This run uses the IHP SG13G2 PDK with a modified .lib file. The gates' delay, capacitance and power values were changed, so the results differ from those of the original IHP SG13G2. The other PDK files (.lef, .gds, wire RC) are unchanged.

--- src/rtl/rgb_to_palette_index_if.sv ---
// Palette-write, pixel-in and index-out handshake bundle for rgb_to_palette_index.
interface rgb_to_palette_index_if #(
  parameter int unsigned CH_W = 4
);
  localparam int unsigned PIX_W  = 3 * CH_W;
  localparam int unsigned IDX_W  = 4;
  localparam int unsigned DIST_W = 6;

  logic              pal_we;
  logic [IDX_W-1:0]  pal_waddr;
  logic [PIX_W-1:0]  pal_wdata;
  logic              pal_wr_err;

  logic              in_valid;
  logic              in_ready;
  logic [PIX_W-1:0]  in_rgb;

  logic              out_valid;
  logic              out_ready;
  logic [IDX_W-1:0]  out_index;
  logic [DIST_W-1:0] out_dist;
  logic              out_exact;

  modport master (
    output pal_we, pal_waddr, pal_wdata, in_valid, in_rgb, out_ready,
    input  pal_wr_err, in_ready, out_valid, out_index, out_dist, out_exact
  );

  modport slave (
    input  pal_we, pal_waddr, pal_wdata, in_valid, in_rgb, out_ready,
    output pal_wr_err, in_ready, out_valid, out_index, out_dist, out_exact
  );
endinterface

--- src/rtl/rgb_to_palette_index.sv ---
// Nearest-colour search of a 12-bit RGB pixel against a loadable 16-entry palette,
// one entry per cycle, Manhattan distance, ties resolved to the lower index.
module rgb_to_palette_index #(
  parameter int unsigned N_ENTRIES = 16,
  parameter int unsigned CH_W      = 4
) (
  input  logic                  clk,
  input  logic                  rst,
  rgb_to_palette_index_if.slave bus
);
  localparam int unsigned PIX_W  = 3 * CH_W;
  localparam int unsigned IDX_W  = 4;
  localparam int unsigned DIST_W = 6;

  typedef enum logic [1:0] {IDLE, SEARCH, DONE} state_t;

  state_t             state;
  logic [PIX_W-1:0]   pal [N_ENTRIES];
  logic [PIX_W-1:0]   pix;
  logic [IDX_W-1:0]   k;
  logic [IDX_W-1:0]   best_idx;
  logic [DIST_W-1:0]  best_dist;

  logic [PIX_W-1:0]   entry_c;
  logic [CH_W-1:0]    dr_c, dg_c, db_c;
  logic [DIST_W-1:0]  dist_c;
  logic               better_c;
  logic [IDX_W-1:0]   win_idx_c;
  logic [DIST_W-1:0]  win_dist_c;

  function automatic logic [CH_W-1:0] absdiff(input logic [CH_W-1:0] a, input logic [CH_W-1:0] b);
    return (a > b) ? (a - b) : (b - a);
  endfunction

  // Distance of the latched pixel to entry k, folded into the running best.
  always_comb begin
    entry_c    = pal[k];
    dr_c       = absdiff(pix[PIX_W-1 -: CH_W],   entry_c[PIX_W-1 -: CH_W]);
    dg_c       = absdiff(pix[2*CH_W-1 -: CH_W],  entry_c[2*CH_W-1 -: CH_W]);
    db_c       = absdiff(pix[CH_W-1:0],          entry_c[CH_W-1:0]);
    dist_c     = DIST_W'(dr_c) + DIST_W'(dg_c) + DIST_W'(db_c);
    better_c   = (dist_c < best_dist);
    win_idx_c  = better_c ? k : best_idx;
    win_dist_c = better_c ? dist_c : best_dist;
  end

  assign bus.in_ready = (state == IDLE) & ~rst;

  always_ff @(posedge clk or posedge rst) begin
    if (rst) begin
      state          <= IDLE;
      pix            <= '0;
      k              <= '0;
      best_idx       <= '0;
      best_dist      <= '1;
      bus.out_valid  <= 1'b0;
      bus.out_index  <= '0;
      bus.out_dist   <= '0;
      bus.out_exact  <= 1'b0;
      bus.pal_wr_err <= 1'b0;
      for (int i = 0; i < int'(N_ENTRIES); i++) pal[i] <= '0;
    end else begin
      // Palette is frozen outside IDLE so a search always sees one consistent table.
      bus.pal_wr_err <= bus.pal_we & (state != IDLE);
      if (bus.pal_we && state == IDLE) pal[bus.pal_waddr] <= bus.pal_wdata;

      case (state)
        IDLE: begin
          if (bus.in_valid) begin
            pix       <= bus.in_rgb;
            k         <= '0;
            best_idx  <= '0;
            best_dist <= '1;
            state     <= SEARCH;
          end
        end
        SEARCH: begin
          best_idx  <= win_idx_c;
          best_dist <= win_dist_c;
          k         <= k + IDX_W'(1);
          if (k == IDX_W'(N_ENTRIES - 1)) begin
            bus.out_valid <= 1'b1;
            bus.out_index <= win_idx_c;
            bus.out_dist  <= win_dist_c;
            bus.out_exact <= (win_dist_c == '0);
            state         <= DONE;
          end
        end
        DONE: begin
          if (bus.out_ready) begin
            bus.out_valid <= 1'b0;
            state         <= IDLE;
          end
        end
        default: state <= IDLE;
      endcase
    end
  end
endmodule
--- src/flat_wrapper.sv ---
// flat-port wrapper written by rule: the top's interface ports become plain ports
module rgb_to_palette_index_flat 
#(
  parameter int unsigned N_ENTRIES = 16,
  parameter int unsigned CH_W      = 4
)
  (clk, rst, bus_pal_we, bus_pal_waddr, bus_pal_wdata, bus_in_valid, bus_in_rgb, bus_out_ready, bus_pal_wr_err, bus_in_ready, bus_out_valid, bus_out_index, bus_out_dist, bus_out_exact);
  rgb_to_palette_index_if #(.CH_W(CH_W)) bus_i ();
  input  logic clk;
  input  logic rst;
  input wire logic [$bits(bus_i.pal_we)-1:0] bus_pal_we;
  input wire logic [$bits(bus_i.pal_waddr)-1:0] bus_pal_waddr;
  input wire logic [$bits(bus_i.pal_wdata)-1:0] bus_pal_wdata;
  input wire logic [$bits(bus_i.in_valid)-1:0] bus_in_valid;
  input wire logic [$bits(bus_i.in_rgb)-1:0] bus_in_rgb;
  input wire logic [$bits(bus_i.out_ready)-1:0] bus_out_ready;
  output wire logic [$bits(bus_i.pal_wr_err)-1:0] bus_pal_wr_err;
  output wire logic [$bits(bus_i.in_ready)-1:0] bus_in_ready;
  output wire logic [$bits(bus_i.out_valid)-1:0] bus_out_valid;
  output wire logic [$bits(bus_i.out_index)-1:0] bus_out_index;
  output wire logic [$bits(bus_i.out_dist)-1:0] bus_out_dist;
  output wire logic [$bits(bus_i.out_exact)-1:0] bus_out_exact;
  assign bus_i.pal_we = bus_pal_we;
  assign bus_i.pal_waddr = bus_pal_waddr;
  assign bus_i.pal_wdata = bus_pal_wdata;
  assign bus_i.in_valid = bus_in_valid;
  assign bus_i.in_rgb = bus_in_rgb;
  assign bus_i.out_ready = bus_out_ready;
  assign bus_pal_wr_err = bus_i.pal_wr_err;
  assign bus_in_ready = bus_i.in_ready;
  assign bus_out_valid = bus_i.out_valid;
  assign bus_out_index = bus_i.out_index;
  assign bus_out_dist = bus_i.out_dist;
  assign bus_out_exact = bus_i.out_exact;
  rgb_to_palette_index #(.N_ENTRIES(N_ENTRIES), .CH_W(CH_W)) u_core (.clk(clk), .rst(rst), .bus(bus_i));
endmodule
--- config.mk ---
export PLATFORM = ihp-sg13g2
export DESIGN_NAME = rgb_to_palette_index_flat
export DESIGN_NICKNAME = d
export VERILOG_FILES = /design/src/rtl/rgb_to_palette_index_if.sv /design/src/rtl/rgb_to_palette_index.sv /design/src/flat_wrapper.sv
export SDC_FILE = /design/constraint.sdc
export NUM_CORES = 1
export LEC_CHECK = 0
export ABC_AREA = 1
export BUFFER_PORTS_ARGS = -buffer_cell sg13g2_buf_2
export CAP_MARGIN = 20
export CORE_ASPECT_RATIO = 2
export CORE_UTILIZATION = 50
export CTS_CLUSTER_SIZE = 7
export DETAILED_ROUTE_END_ITERATION = 16
export HOLD_SLACK_MARGIN = 0.02
export LIB_FILES = /design/modified/sg13g2_stdcell_typ_1p20V_25C.lib
export PLACE_DENSITY = 0.68
export SYNTH_ARGS = -nofsm -noshare
export SYNTH_HDL_FRONTEND = slang
export SYNTH_SLANG_ARGS = --single-unit
--- constraint.sdc ---
create_clock -name clk -period 7.5 [get_ports clk]
set_clock_uncertainty 0.15 [all_clocks]
set_input_delay 1.5 -clock clk [delete_from_list [all_inputs] [get_ports clk]]
set_output_delay 1.5 -clock clk [all_outputs]
set_load 0.02 [all_outputs]
--- ihp-sg13g2_excerpts/config.mk ---
# From ihp-sg13g2/config.mk (excerpt)
# The design's config.mk overrides what is set with ?=.
export DONT_USE_CELLS += \
sg13g2_lgcp_1 \
sg13g2_sighold \
sg13g2_slgcp_1 \
sg13g2_dfrbp_2
export IO_PLACER_V ?= Metal2
export IO_PLACER_H ?= Metal3
export MIN_ROUTING_LAYER    ?= Metal2
export MAX_ROUTING_LAYER    ?= Metal5
--- ihp-sg13g2_excerpts/tech.lef ---
# From ihp-sg13g2/lef/sg13g2_tech.lef (excerpt)
LAYER Metal2
  TYPE ROUTING ;
  DIRECTION VERTICAL ;
  PITCH 0.48 ;
  WIDTH 0.20 ;
END Metal2
LAYER Metal3
  TYPE ROUTING ;
  DIRECTION HORIZONTAL ;
  PITCH 0.42 ;
  WIDTH 0.20 ;
END Metal3
LAYER Metal4
  TYPE ROUTING ;
  DIRECTION VERTICAL ;
  PITCH 0.48 ;
  WIDTH 0.20 ;
END Metal4
LAYER Metal5
  TYPE ROUTING ;
  DIRECTION HORIZONTAL ;
  PITCH 0.42 ;
  WIDTH 0.20 ;
END Metal5
# From ihp-sg13g2/lef/sg13g2_stdcell.lef (excerpt)
SITE CoreSite
  CLASS CORE ;
  SIZE 0.48 BY 3.78 ;
END CoreSite
--- ihp-sg13g2_excerpts/setRC.tcl ---
# From ihp-sg13g2/setRC.tcl (excerpt)
# Resistance in kohm and capacitance in pF, per um of wire. Final timing uses extracted values instead.
set_layer_rc -layer Metal2 -resistance 2.53519E-03 -capacitance 1.69121E-04
set_layer_rc -layer Metal3 -resistance 1.54329E-03 -capacitance 1.82832E-04
set_layer_rc -layer Metal4 -resistance 6.31424E-04 -capacitance 1.66454E-04
set_layer_rc -layer Metal5 -resistance 6.84051E-04 -capacitance 8.57431E-05
set_wire_rc -signal -resistance 2.07259E-03 -capacitance 1.73072E-04
set_wire_rc -clock -resistance 2.48603E-03 -capacitance 1.44812E-04
--- ihp-sg13g2_excerpts/modified/cells.lib ---
/* modified .lib (not the original values) */
/* An excerpt, not the whole library; the values are the modified ones that the flow read. It holds,
   for a selection of cell families, the type with the most instances after synthesis (run 1). It
   also covers part of the worst setup path after synthesis (run 1). Some of that path's arcs have
   their delay table, with only the index points near the path's slews and loads. The other tables
   are samples, cut to their first index points. Other cells, attributes and tables are omitted. */
/* /design/modified/sg13g2_stdcell_typ_1p20V_25C.lib (modified) */
library (sg13g2_stdcell_typ_1p20V_25C) {
  delay_model : table_lookup;
  capacitive_load_unit (1,pf);
  leakage_power_unit : "1pW";
  time_unit : "1ns";
  voltage_unit : "1V";
  input_threshold_pct_fall : 50;
  input_threshold_pct_rise : 50;
  nom_voltage : 1.2;
  output_threshold_pct_fall : 50;
  output_threshold_pct_rise : 50;
  slew_lower_threshold_pct_fall : 20;
  slew_lower_threshold_pct_rise : 20;
  slew_upper_threshold_pct_fall : 80;
  slew_upper_threshold_pct_rise : 80;
  power_lut_template (POWER_7x7ds1) {
    variable_1 : input_transition_time;
    variable_2 : total_output_net_capacitance;
  }
  lu_table_template (TIMING_DELAY_7x7ds1) {
    variable_1 : input_net_transition;
    variable_2 : total_output_net_capacitance;
  }
  power_lut_template (passive_POWER_7x1ds1) {
    variable_1 : input_transition_time;
  }
  cell (sg13g2_a21o_1) {
    area : 12.7008;
    cell_leakage_power : 159.879;
    pin (X) {
      direction : "output";
      function : "((A1*A2)+B1)";
      max_capacitance : 0.3;
      timing () {
        related_pin : "A1";
        timing_sense : positive_unate;
        timing_type : combinational;
        cell_rise (TIMING_DELAY_7x7ds1) {
          index_1 ("0.0186, 0.0966");
          index_2 ("0.001, 0.0234, 0.039");
          values ( \
            "0.0839994, 0.157518, 0.203292", \
            "0.121309, 0.194957, 0.240709" \
          );
        }
      }
    }
    pin (A1) {
      direction : "input";
      capacitance : 0.002473;
    }
    pin (A2) {
      direction : "input";
      capacitance : 0.00255468;
    }
    pin (B1) {
      direction : "input";
      capacitance : 0.00239478;
    }
  }
  cell (sg13g2_buf_1) {
    area : 7.2576;
    cell_leakage_power : 111.42;
    pin (X) {
      direction : "output";
      function : "A";
      max_capacitance : 0.3;
      timing () {
        related_pin : "A";
        timing_sense : positive_unate;
        timing_type : combinational;
        cell_rise (TIMING_DELAY_7x7ds1) {
          index_1 ("0.0186, 0.0966");
          index_2 ("0.001, 0.0234");
          values ( \
            "0.052683, 0.122234", \
            "0.0879528, 0.158182" \
          );
        }
      }
    }
    pin (A) {
      direction : "input";
      capacitance : 0.00226339;
    }
  }
  cell (sg13g2_dfrbpq_1) {
    area : 48.9888;
    cell_leakage_power : 444.149;
    pin (Q) {
      direction : "output";
      function : "IQ";
      max_capacitance : 0.3;
      timing () {
        related_pin : "CLK";
        timing_sense : non_unate;
        timing_type : rising_edge;
        cell_rise (TIMING_DELAY_7x7ds1) {
          index_1 ("0.0186, 0.0966");
          index_2 ("0.001, 0.0234");
          values ( \
            "0.143807, 0.203832", \
            "0.178372, 0.238926" \
          );
        }
      }
    }
    pin (CLK) {
      direction : "input";
      capacitance : 0.00224344;
      internal_power () {
        rise_power (passive_POWER_7x1ds1) {
          index_1 ("0.0186, 0.0966, 0.174");
          values ( \
            "0.00706995, 0.00682272, 0.00683962" \
          );
        }
      }
    }
    pin (D) {
      direction : "input";
      capacitance : 0.00114989;
    }
    pin (RESET_B) {
      direction : "input";
      capacitance : 0.00412019;
    }
    ff (IQ,IQN) {
      clear : "RESET_B'";
      clocked_on : "CLK";
      next_state : "D";
    }
  }
  cell (sg13g2_inv_1) {
    area : 5.4432;
    cell_leakage_power : 52.2927;
    pin (Y) {
      direction : "output";
      function : "!(A)";
      max_capacitance : 0.3;
      timing () {
        related_pin : "A";
        timing_sense : negative_unate;
        timing_type : combinational;
        cell_rise (TIMING_DELAY_7x7ds1) {
          index_1 ("0.0186, 0.0966, 0.174, 0.3294, 0.6408");
          index_2 ("0.001, 0.0234, 0.039, 0.0648, 0.108, 0.18, 0.3");
          values ( \
            "0.0156292, 0.0645216, 0.0973841, 0.151631, 0.242368, 0.393811, 0.645614", \
            "0.0302734, 0.096808, 0.13098, 0.185403, 0.27622, 0.428296, 0.6796", \
            "0.0375891, 0.122383, 0.16054, 0.217324, 0.30845, 0.459738, 0.711831", \
            "0.046702, 0.161946, 0.210075, 0.276109, 0.373371, 0.526775, 0.778977", \
            "0.0573956, 0.219404, 0.284292, 0.370616, 0.488011, 0.656138, 0.914911" \
          );
        }
      }
    }
    pin (A) {
      direction : "input";
      capacitance : 0.00232263;
    }
  }
  cell (sg13g2_mux2_1) {
    area : 18.144;
    cell_leakage_power : 337.484;
    pin (X) {
      direction : "output";
      function : "(!S*A0)+(S*A1)";
      max_capacitance : 0.3;
      timing () {
        related_pin : "A0";
        timing_sense : positive_unate;
        timing_type : combinational;
        cell_rise (TIMING_DELAY_7x7ds1) {
          index_1 ("0.0186, 0.0966");
          index_2 ("0.001, 0.0234, 0.039");
          values ( \
            "0.0863164, 0.163473, 0.211971", \
            "0.125117, 0.202637, 0.251241" \
          );
        }
      }
    }
    pin (A0) {
      direction : "input";
      capacitance : 0.00230786;
    }
    pin (A1) {
      direction : "input";
      capacitance : 0.00239423;
    }
    pin (S) {
      direction : "input";
      capacitance : 0.00419176;
    }
  }
  cell (sg13g2_nand2_1) {
    area : 7.2576;
    cell_leakage_power : 106.432;
    pin (Y) {
      direction : "output";
      function : "!(A*B)";
      max_capacitance : 0.3;
      timing () {
        related_pin : "B";
        timing_sense : negative_unate;
        timing_type : combinational;
        cell_fall (TIMING_DELAY_7x7ds1) {
          index_1 ("0.6408, 1.263, 2.5074");
          index_2 ("0.001, 0.0234");
          values ( \
            "0.0922127, 0.258563", \
            "0.119595, 0.351666", \
            "0.159727, 0.479365" \
          );
        }
      }
      internal_power () {
        related_pin : "B";
        rise_power (POWER_7x7ds1) {
          index_1 ("0.0186, 0.0966");
          index_2 ("0.001, 0.0234");
          values ( \
            "0.00153452, 0.00165058", \
            "0.00141451, 0.0015435" \
          );
        }
      }
    }
    pin (A) {
      direction : "input";
      capacitance : 0.00219331;
    }
    pin (B) {
      direction : "input";
      capacitance : 0.00226337;
    }
  }
  cell (sg13g2_o21ai_1) {
    area : 9.072;
    cell_leakage_power : 201.358;
    pin (Y) {
      direction : "output";
      function : "!((A1+A2)*B1)";
      max_capacitance : 0.3;
      timing () {
        related_pin : "A1";
        timing_sense : negative_unate;
        timing_type : combinational;
        cell_rise (TIMING_DELAY_7x7ds1) {
          index_1 ("0.0186, 0.0966, 0.174");
          index_2 ("0.001, 0.0234");
          values ( \
            "0.0929097, 0.310842", \
            "0.132534, 0.355884", \
            "0.158299, 0.394433" \
          );
        }
      }
      internal_power () {
        related_pin : "B1";
        rise_power (POWER_7x7ds1) {
          index_1 ("0.0186, 0.0966, 0.174");
          index_2 ("0.001, 0.0234, 0.039");
          values ( \
            "0.00144996, 0.00188966, 0.00188313", \
            "0.00131865, 0.00168758, 0.00172094", \
            "0.0014456, 0.00156373, 0.00168047" \
          );
        }
      }
    }
    pin (A1) {
      direction : "input";
      capacitance : 0.00246123;
    }
    pin (A2) {
      direction : "input";
      capacitance : 0.00243864;
    }
    pin (B1) {
      direction : "input";
      capacitance : 0.00234303;
    }
  }
  cell (sg13g2_xnor2_1) {
    area : 14.5152;
    cell_leakage_power : 245.406;
    pin (Y) {
      direction : "output";
      function : "!(A^B)";
      max_capacitance : 0.3;
      timing () {
        related_pin : "A";
        timing_sense : non_unate;
        timing_type : combinational;
        cell_rise (TIMING_DELAY_7x7ds1) {
          index_1 ("0.0186, 0.0966");
          index_2 ("0.001, 0.0234");
          values ( \
            "0.0484125, 0.165909", \
            "0.0729246, 0.194539" \
          );
        }
      }
    }
    pin (A) {
      direction : "input";
      capacitance : 0.00517205;
    }
    pin (B) {
      direction : "input";
      capacitance : 0.00468125;
    }
  }
}
Results with the modified .lib:
Cells and area after synthesis (run 1), for the excerpt's cell types:

Instances and area
* nand2_1: count 509, total area 3694.1 um2
* dfrbpq_1: count 233, total area 11414.4 um2
* o21ai_1: count 225, total area 2041.2 um2
* inv_1: count 145, total area 789.3 um2
* buf_1: count 65, total area 471.7 um2
* mux2_1: count 3, total area 54.4 um2
* a21o_1: count 3, total area 38.1 um2
* xnor2_1: count 2, total area 29.0 um2
* other types (17): count 383, total area 4071.5 um2
* total: count 1568, total area 22603.8 um2

Slew, load and delay along the worst setup path after synthesis (run 1):

Ideal clock, no wire load.

* path kind: input to output
* arrival at the input port: 1.5000 ns

Arc by arc
* inv_1: timing arc A to Y, edge in and out fall to rise, input slew 0.0000 ns, load capacitance 0.9642 pF, cell delay 2.0320 ns
* nand2_1: timing arc B to Y, edge in and out rise to fall, input slew 2.9492 ns, load capacitance 0.0023 pF, cell delay 0.1940 ns
* inv_1: timing arc A to Y, edge in and out fall to rise, input slew 0.2054 ns, load capacitance 0.0200 pF, cell delay 0.1166 ns

* arrival time: 3.8426 ns
* data required time: 5.8500 ns
* path slack: 2.0074 ns

Results with the modified .lib:
==> impl_metrics.toml, run 1 <==
[run_status]
status = "finished clean"

[timing]
fin_crit_ns = 3.58
max_freq_mhz = 280
worstMarginPinSlew_ns = 0.295
slew_headroom_pct = 88.2
hold_viol_final = 0
rsz0062_at_grt = "no"
finalSetupTns_ns = 0
setup_ws_ns = 3.92
fin_crit_sh_pct = 47.7
finalMaxSlewViolations = 0
finalSetupViolCount = 0
drv_fanout = 0

[setup_path]
worstPathArrival_ns = 1.93
rr_endpoint = "u_core.best_idx[1]"
slowest_stage = "inv_1"
cp-start-kind = "primary input"
r2r-start = "u_core.k[1]"
critPathMaxFanout = 3
critical-path-max-stage-delay_ns = 0.11
required_ns = 5.85
r2r_slack_ns = 4.26
crit_type = "in2out"
path_cells = "buf_2 > inv_1 > nand2_1 > inv_1 > buf_2"
cp-end-kind = "output pin"
reg2reg_depth = 34

[clock_network]
clk_pin_slew_worst_paths_ns = 0.02
cts_sinks = 233
clk_latency_ns = 0.28
cts_resized = 0
cts-root-buf = "buf_16"
cts_tree = "built"
postCtsSetupBuffers = 0
cts_hold_buf = 0
cts_buffers = 43
htree_levels = 3
cts_buffer_depth = 3

[detailed_routing]
wire_per_inst_um = 27.2
wirelength_um = 46800
via_count = 11000
drt_iter0_markers = 812
via_per_inst = 6.38
drc = 0
first_pass_iters = 5
antenna_left = 0

[yosys]
synth.most_common_cell = "nand2_1"
synth_warnings = 1
syn_area_per_cell_um2 = 14.4
synthesis.area_um2 = 22600
ys_seq_area_share_pct = 50.5
netlist_instances = 1568
synthFlopType = "dfrbpq_1"
synth_top_cell_by_area = "dfrbpq_1"
synth_cell_types = 25
yosysTopAreaCellShare_pct = 50.5
synth.area.top_cells = "dfrbpq_1, nand2_1, o21ai_1"
synth_nets = 1601
ys_seq_elements = 233
synth_commonest_cells = "nand2_1, dfrbpq_1, o21ai_1, nand3_1, inv_1"

[global_route]
antenna_found_initial = 0
grt-ovfl-total = 0
grt_pass1_vias = 10400
grt_max_degree = 9
grt_pass1_wl_um = 71800
grt_usage_pct = 10.1

[place]
dp_hpwl_um = 36100
gp_congestion = 0.465
post-place-ws_ns = 3.90
io_buffers = 46

[layout]
num_antenna_cells = 0
syn_to_final_growth_pct = 11.5
nNetsFinal = 1749
drive_gt1_share_pct = 8.43
finish.utilization_pct = 56.3

[die]
die_w_um = 185
taps = 0
die_h_um = 336
rows = 79
die-area_um2 = 62200
initial_core_util_pct = 50.5
ios = 47
fp.coreArea_um2 = 44700

[hold_path]
hp-start = "u_core.best_idx[2]"
whs_endpoint = "u_core.best_idx[2]"
hold-path-cell-count = 2
hp-class = "reg2reg"

[flow_run]
cap_violations = 0
-- stage by stage --
stage	std cells	area, um^2	hold WS [ns]
CTS	1721	25200	0.0977
global route	1721	25200	0.109
finish	1721	25200	0.0942
global placement	1671	23000	0.0895
detailed placement	1671	23000	0.0899
floorplan	1568	22600	0.0782
-- layout by cell type (no fill, tap or decap), types with 2 or more instances in the layout --
cell / Yosys / layout
nand2b_1: 77 / 77
nand4_1: 25 / 25
nand3b_1: 10 / 10
inv_1: 145 / 145
mux2_1: 3 / 3
buf_2: 6 / 46
xor2_1: 2 / 2
dfrbpq_1: 233 / 233
buf_16: 3 / 49
nand2_2: 41 / 41
a21oi_1: 2 / 2
a21o_1: 3 / 3
o21ai_1: 225 / 225
nand2_1: 509 / 509
buf_1: 65 / 163
xnor2_1: 2 / 2
nand3_1: 175 / 175
inv_4: 5 / 6
-- state kept, by name, summed over array words and instances (netlist names) --
register and cells:
u_core.state 2, u_core.bus.out_index 4, u_core.pix 12, u_core.bus.out_exact 1, u_core.bus.pal_wr_err 1, u_core.bus.out_valid 1
u_core.pal 192, u_core.best_dist 6, u_core.best_idx 4, u_core.bus.out_dist 6, u_core.k 4
-- worst max-delay path by stage --
| stage | start | to |
|---|---|---|
| 3_5_place_dp | rst | bus_in_ready |
| 3_3_place_gp | rst | bus_in_ready |
| 4_1_cts | rst | bus_in_ready |
| 2_1_floorplan | rst | bus_in_ready |
| 5_1_grt | rst | bus_in_ready |
| 6_report | rst | bus_in_ready |
-- logic make-up (layout without fill, tap and decap cells) --
family,count (synthesis),in the layout,share of synthesized area [%]
compound gates,232,232,9.39
flops,233,233,50.5
simple gates,838,838,30.3
mux,3,3,0.241
buf+inv,258,411,9.35
xor+xnor,4,4,0.257
-- layout make-up --
type	instances	area [um^2]
multi-input combinational	1077	9080
inverter	152	869
fill	2521	19500
sequential	233	11400
timing repair buffer	209	1600
clock buffer	49	2220
clock inverter	1	10.9
-- critical path: cells and delay by family --
kind | cells | cell delay (ns)
buffers and inverters | 4 | 0.31
AND/OR/NAND/NOR | 1 | 0.10
-- per-layer routing --
layer,track usage [%],wire length (um),up-vias
Metal1,-,-,5511
Metal3,13.5,17900,354
Metal4,0.289,2620,6
Metal2,28.0,26300,5116
Metal5,0,65,-
Power of run 1 is left out: the tool's default activity adds up to more than one toggle a clock period on the data nets, which glitch-free logic cannot reach.
==> inputs of run 2 (changes only) <==
Clock period 7.5 ns to 3.5 ns, I/O delays scaled along.
Results with the modified .lib:
==> run 2 against run 1 <==
Non-clock buffer count rose by 13. Critical endpoint is now u_core.bus.out_index[0]. Count of clock-buffer cells in the layout stayed put. Final cell count is 0.76% higher. Core utilization up 0.24 points. Worst hold slack gained 0.0015 ns. Sequential cell count did not move. Design area up 0.43%. Die area unchanged. Sequential share of layout area fell by 0.19 points. Register-to-register slack worse by 3.8 ns. Worst setup slack got worse by 3.5 ns.
==> impl_metrics.toml, run 2 (synthesized netlist as in run 1, its figures left out) <==
[global_route]
grt_pass1_wl_um = 74200
grt_max_degree = 9
antenna_found_initial = 0
grt_pass1_vias = 10600
use_metal4_pct = 0.430
busiest_layer = "Metal2"
grt-ovfl-total = 0
metal2_usage_pct = 29.5
grt_util_metal3_pct = 13.7
grt_usage_pct = 10.5

[setup_path]
r2r-start = "u_core.k[1]"
r2r_slack_ns = 0.46
cp-end-kind = "flip-flop"
required_ns = 3.53
path_common_cell = "nand2_2"
critical-path-max-stage-delay_ns = 0.22
critPathMaxFanout = 8
worstPathArrival_ns = 3.06
cp-start-kind = "flip-flop"
reg2reg_depth = 38
slowest_stage = "dfrbpq_1"
rr_endpoint = "u_core.bus.out_index[0]"
crit_type = "reg2reg"

[detailed_routing]
wirelength_um = 49000
via_per_inst = 6.50
drc = 0
wl_metal3_um = 18500
antenna_left = 0
wl_metal4_um = 3470
drt_iter0_markers = 861
via_count = 11300
metal2_length_um = 27000
first_pass_iters = 4
wire_per_inst_um = 28.3

[place]
dp.cells = 1684
dp_hpwl_um = 37800
gp_congestion = 0.472
io_buffers = 46

[clock_network]
cts_resized = 0
clk_pin_slew_worst_paths_ns = 0.02
cts-root-buf = "buf_16"
cts_tree = "built"
cts_buffer_depth = 3
cts_sinks = 233
cts_buffers = 43
clk_latency_ns = 0.28
cts_hold_buf = 0
postCtsSetupBuffers = 0
htree_levels = 3

[layout]
finish.utilization_pct = 56.6
largest_register = "u_core.pal"
fin_cells = 1734
layout_common_cells = "nand2_1, dfrbpq_1, o21ai_1, nand3_1, buf_1"
reg_top3 = "u_core.pal: 192 flops, u_core.pix: 12 flops"
syn_to_final_growth_pct = 11.9
fill_cells = 2470
final_common_cell = "nand2_1"
nNetsFinal = 1762
num_antenna_cells = 0
largest_register_ffs = 192
drive_gt1_share_pct = 8.59

[die]
taps = 0
fp.coreArea_um2 = 44700
ios = 47
die_w_um = 185
die-area_um2 = 62200
die_h_um = 336
initial_core_util_pct = 50.5
rows = 79

[timing]
finalSetupViolCount = 0
fin_crit_sh_pct = 86.8
finalSetupTns_ns = 0
slew_headroom_pct = 84.4
drv_fanout = 0
hold_viol_final = 0
finalMaxSlewViolations = 0
max_freq_mhz = 329
holdWs_ns = 0.0958
fin_crit_ns = 3.04
worstMarginPinSlew_ns = 0.390
rsz0062_at_grt = "no"

[hold_path]
whs_endpoint = "u_core.best_idx[1]"
hp-start = "u_core.best_idx[1]"
hold-path-cell-count = 2
hp-class = "reg2reg"

[run_status]
status = "finished clean"

[flow_run]
cap_violations = 0
-- run 2: changes by cell type in the layout (fill, tap and decap cells not counted) --
cell / before / now
buf_4: 0 / 1
buf_2: 46 / 48
buf_1: 163 / 173
inv_2: 1 / 2
inv_1: 145 / 144
-- run 2: worst max-delay path, delay by kind of cell (launching register included) --
family,cells,cell delay [ns]
simple gates,28,1.55
compound gates,1,0.19
flops,1,0.22
buf+inv,9,0.82
-- run 2: area by class of cell --
cell class / instances / area [um^2] / area share, %
Sequential cell: 233 / 11400 / 45.1
Clock buffer: 49 / 2220 / 8.79
Multi-Input combinational cell: 1077 / 9080 / 35.9
Clock inverter: 1 / 10.9 / 0.0430
Inverter: 152 / 871 / 3.44
Timing Repair Buffer: 222 / 1710 / 6.74
-- run 2: how the worst max path moves through the flow --
stage	startpoint	slack, ns	endpoint	cells past startpoint
floorplan	rst	0.69	bus_in_ready	3
finish	u_core.k[1]	0.46	u_core.bus.out_index[0]	38
CTS	u_core.k[0]	0.50	u_core.best_idx[1]	37
global route	u_core.k[1]	0.11	u_core.bus.out_index[1]	37
global placement	u_core.k[0]	0.54	u_core.bus.out_index[0]	34
detailed placement	u_core.k[0]	0.52	u_core.bus.out_index[0]	37
-- run 2: routing by layer --
metal / part of all wire [%] / up-vias
Metal4: 7.1 / 0
Metal5: 0 / -
Metal1: - / 5541
Metal3: 38 / 443
Metal2: 55 / 5295
-- run 2: stage by stage --
stage                     area [um^2]  setup slack [ns]
after detailed placement        23100             0.515
final                           25300             0.463
after global routing            25300             0.111
after global placement          23100             0.535
after CTS                       25300             0.497
after floorplan                 22600             0.693
Power of run 2 is left out for the same reason.
==> inputs of run 3 (changes only) <==
Settings changed: PLACE_DENSITY 0.68 to unset, PLACE_DENSITY_LB_ADDON set to 0.2.
Results with the modified .lib:
==> run 3 against run 2 <==
Worst hold slack improved by 0.0017 ns. Sequential share of layout area increased by 0.10 points. Count of clock-buffer cells in the layout unchanged. Critical endpoint is now u_core.best_idx[2]. Die area unchanged.
==> impl_metrics.toml, run 3 (synthesized netlist as in run 1, its figures left out) <==
[setup_path]
critPathLaunch = "u_core.k[0]"
critical-path-max-stage-delay_ns = 0.28
cp-end-kind = "flip-flop"
cp-start-kind = "flip-flop"
crit_type = "reg2reg"
critPathMaxFanout = 8
r2r-start = "u_core.k[0]"
worstPathArrival_ns = 3.15
slowest_stage = "dfrbpq_1"
required_ns = 3.52
path_common_cell = "nand2_1"

[timing]
worstMarginPinSlew_ns = 0.365
finalSetupViolCount = 0
hold_viol_final = 0
finalSetupTns_ns = 0
fin_crit_ns = 3.13
fin_crit_sh_pct = 89.4
rsz0062_at_grt = "no"
slew_headroom_pct = 85.4
finalMaxSlewViolations = 0
max_freq_mhz = 319
drv_fanout = 0

[place]
dp_hpwl_um = 39000
io_buffers = 46
dpl_cell_area_um2 = 23000
gp_congestion = 0.468

[clock_network]
clk_latency_ns = 0.28
cts_buffer_depth = 3
cts_resized = 0
cts_buffers = 43
postCtsSetupBuffers = 0
cts_hold_buf = 0
htree_levels = 3
cts_tree = "built"
cts_sinks = 233
cts-root-buf = "buf_16"
clk_pin_slew_worst_paths_ns = 0.02

[die]
die_w_um = 185
ios = 47
rows = 79
fp.coreArea_um2 = 44700
die_h_um = 336
initial_core_util_pct = 50.5
die-area_um2 = 62200
taps = 0

[layout]
final_common_cell = "nand2_1"
syn_to_final_growth_pct = 11.7
multi_input_area_um2 = 9080
largest_register_ffs = 192
num_antenna_cells = 0
largest_register = "u_core.pal"
nNetsFinal = 1754
fin_area_um2 = 25200
regArea_um2 = 11400
reg_top3 = "u_core.pal: 192 flops, u_core.pix: 12 flops"
drive_gt1_share_pct = 8.63
fill_cells = 2524
layout_common_cells = "nand2_1, dfrbpq_1, o21ai_1, nand3_1, buf_1"

[global_route]
grt_usage_pct = 10.8
antenna_found_initial = 0
grt-ovfl-total = 0
grt_pass1_wl_um = 76000
grt_pass1_vias = 10700
grt_max_degree = 9

[hold_path]
hp-class = "reg2reg"
hp-start = "u_core.bus.out_index[2]"

[detailed_routing]
via_per_inst = 6.49
wirelength_um = 50200
drt_iter0_markers = 735
via_count = 11200
first_pass_iters = 8
antenna_left = 0
drc = 0
wire_per_inst_um = 29.1

[run_status]
status = "finished clean"

[flow_run]
cap_violations = 0
run 3: changes by cell type in the layout (fill, tap and decap cells not counted):
cell | previous run | this run
buf_1 | 173 | 165
run 3: stage by stage:
stage	hold slack [ns]	std cells	worst slack, ns	util (%)
final	0.0975	1726	0.370	56.4
after global routing	0.116	1726	0.00840	56.4
after CTS	0.0972	1726	0.386	56.4
after detailed placement	0.0895	1676	0.413	51.4
after global placement	0.0871	1676	0.483	51.4
after floorplan	0.0782	1568	0.693	-
run 3: final timing paths:
path,end,slack (ns),depth (start not counted)
setup / recovery,u_core.best_idx[2],0.37,31
hold / removal,u_core.bus.out_index[2],0.1,2
setup reg to reg,u_core.best_idx[2],0.37,31
hold reg to reg,u_core.bus.out_index[2],0.1,2
max in group asynchronous,u_core.pal[87],1.73,6
min in group asynchronous,u_core.pal[21],0.71,3
run 3: worst max-delay path, delay by kind of cell, from the launching register on:
family / cells / cell delay, ns
compound gates: 1 / 0.19
xor+xnor: 1 / 0.20
buf+inv: 5 / 0.71
flops: 1 / 0.28
simple gates: 24 / 1.51
run 3: layout make-up:
type,instances,area share [%]
flip-flops and latches,233,45.2
multi-input cells,1077,36.0
clock inverters,1,0.0431
repair buffers,214,6.53
inverters,152,3.45
clock buffers,49,8.81
run 3: per-layer routing:
metal	part of all wire [%]	GRT usage, %	wire (um)
Metal5	0.018	0	9
Metal4	7.3	0.733	3650
Metal3	38	14.5	19000
Metal2	55	29.7	27500
Power of run 3 is left out for the same reason.
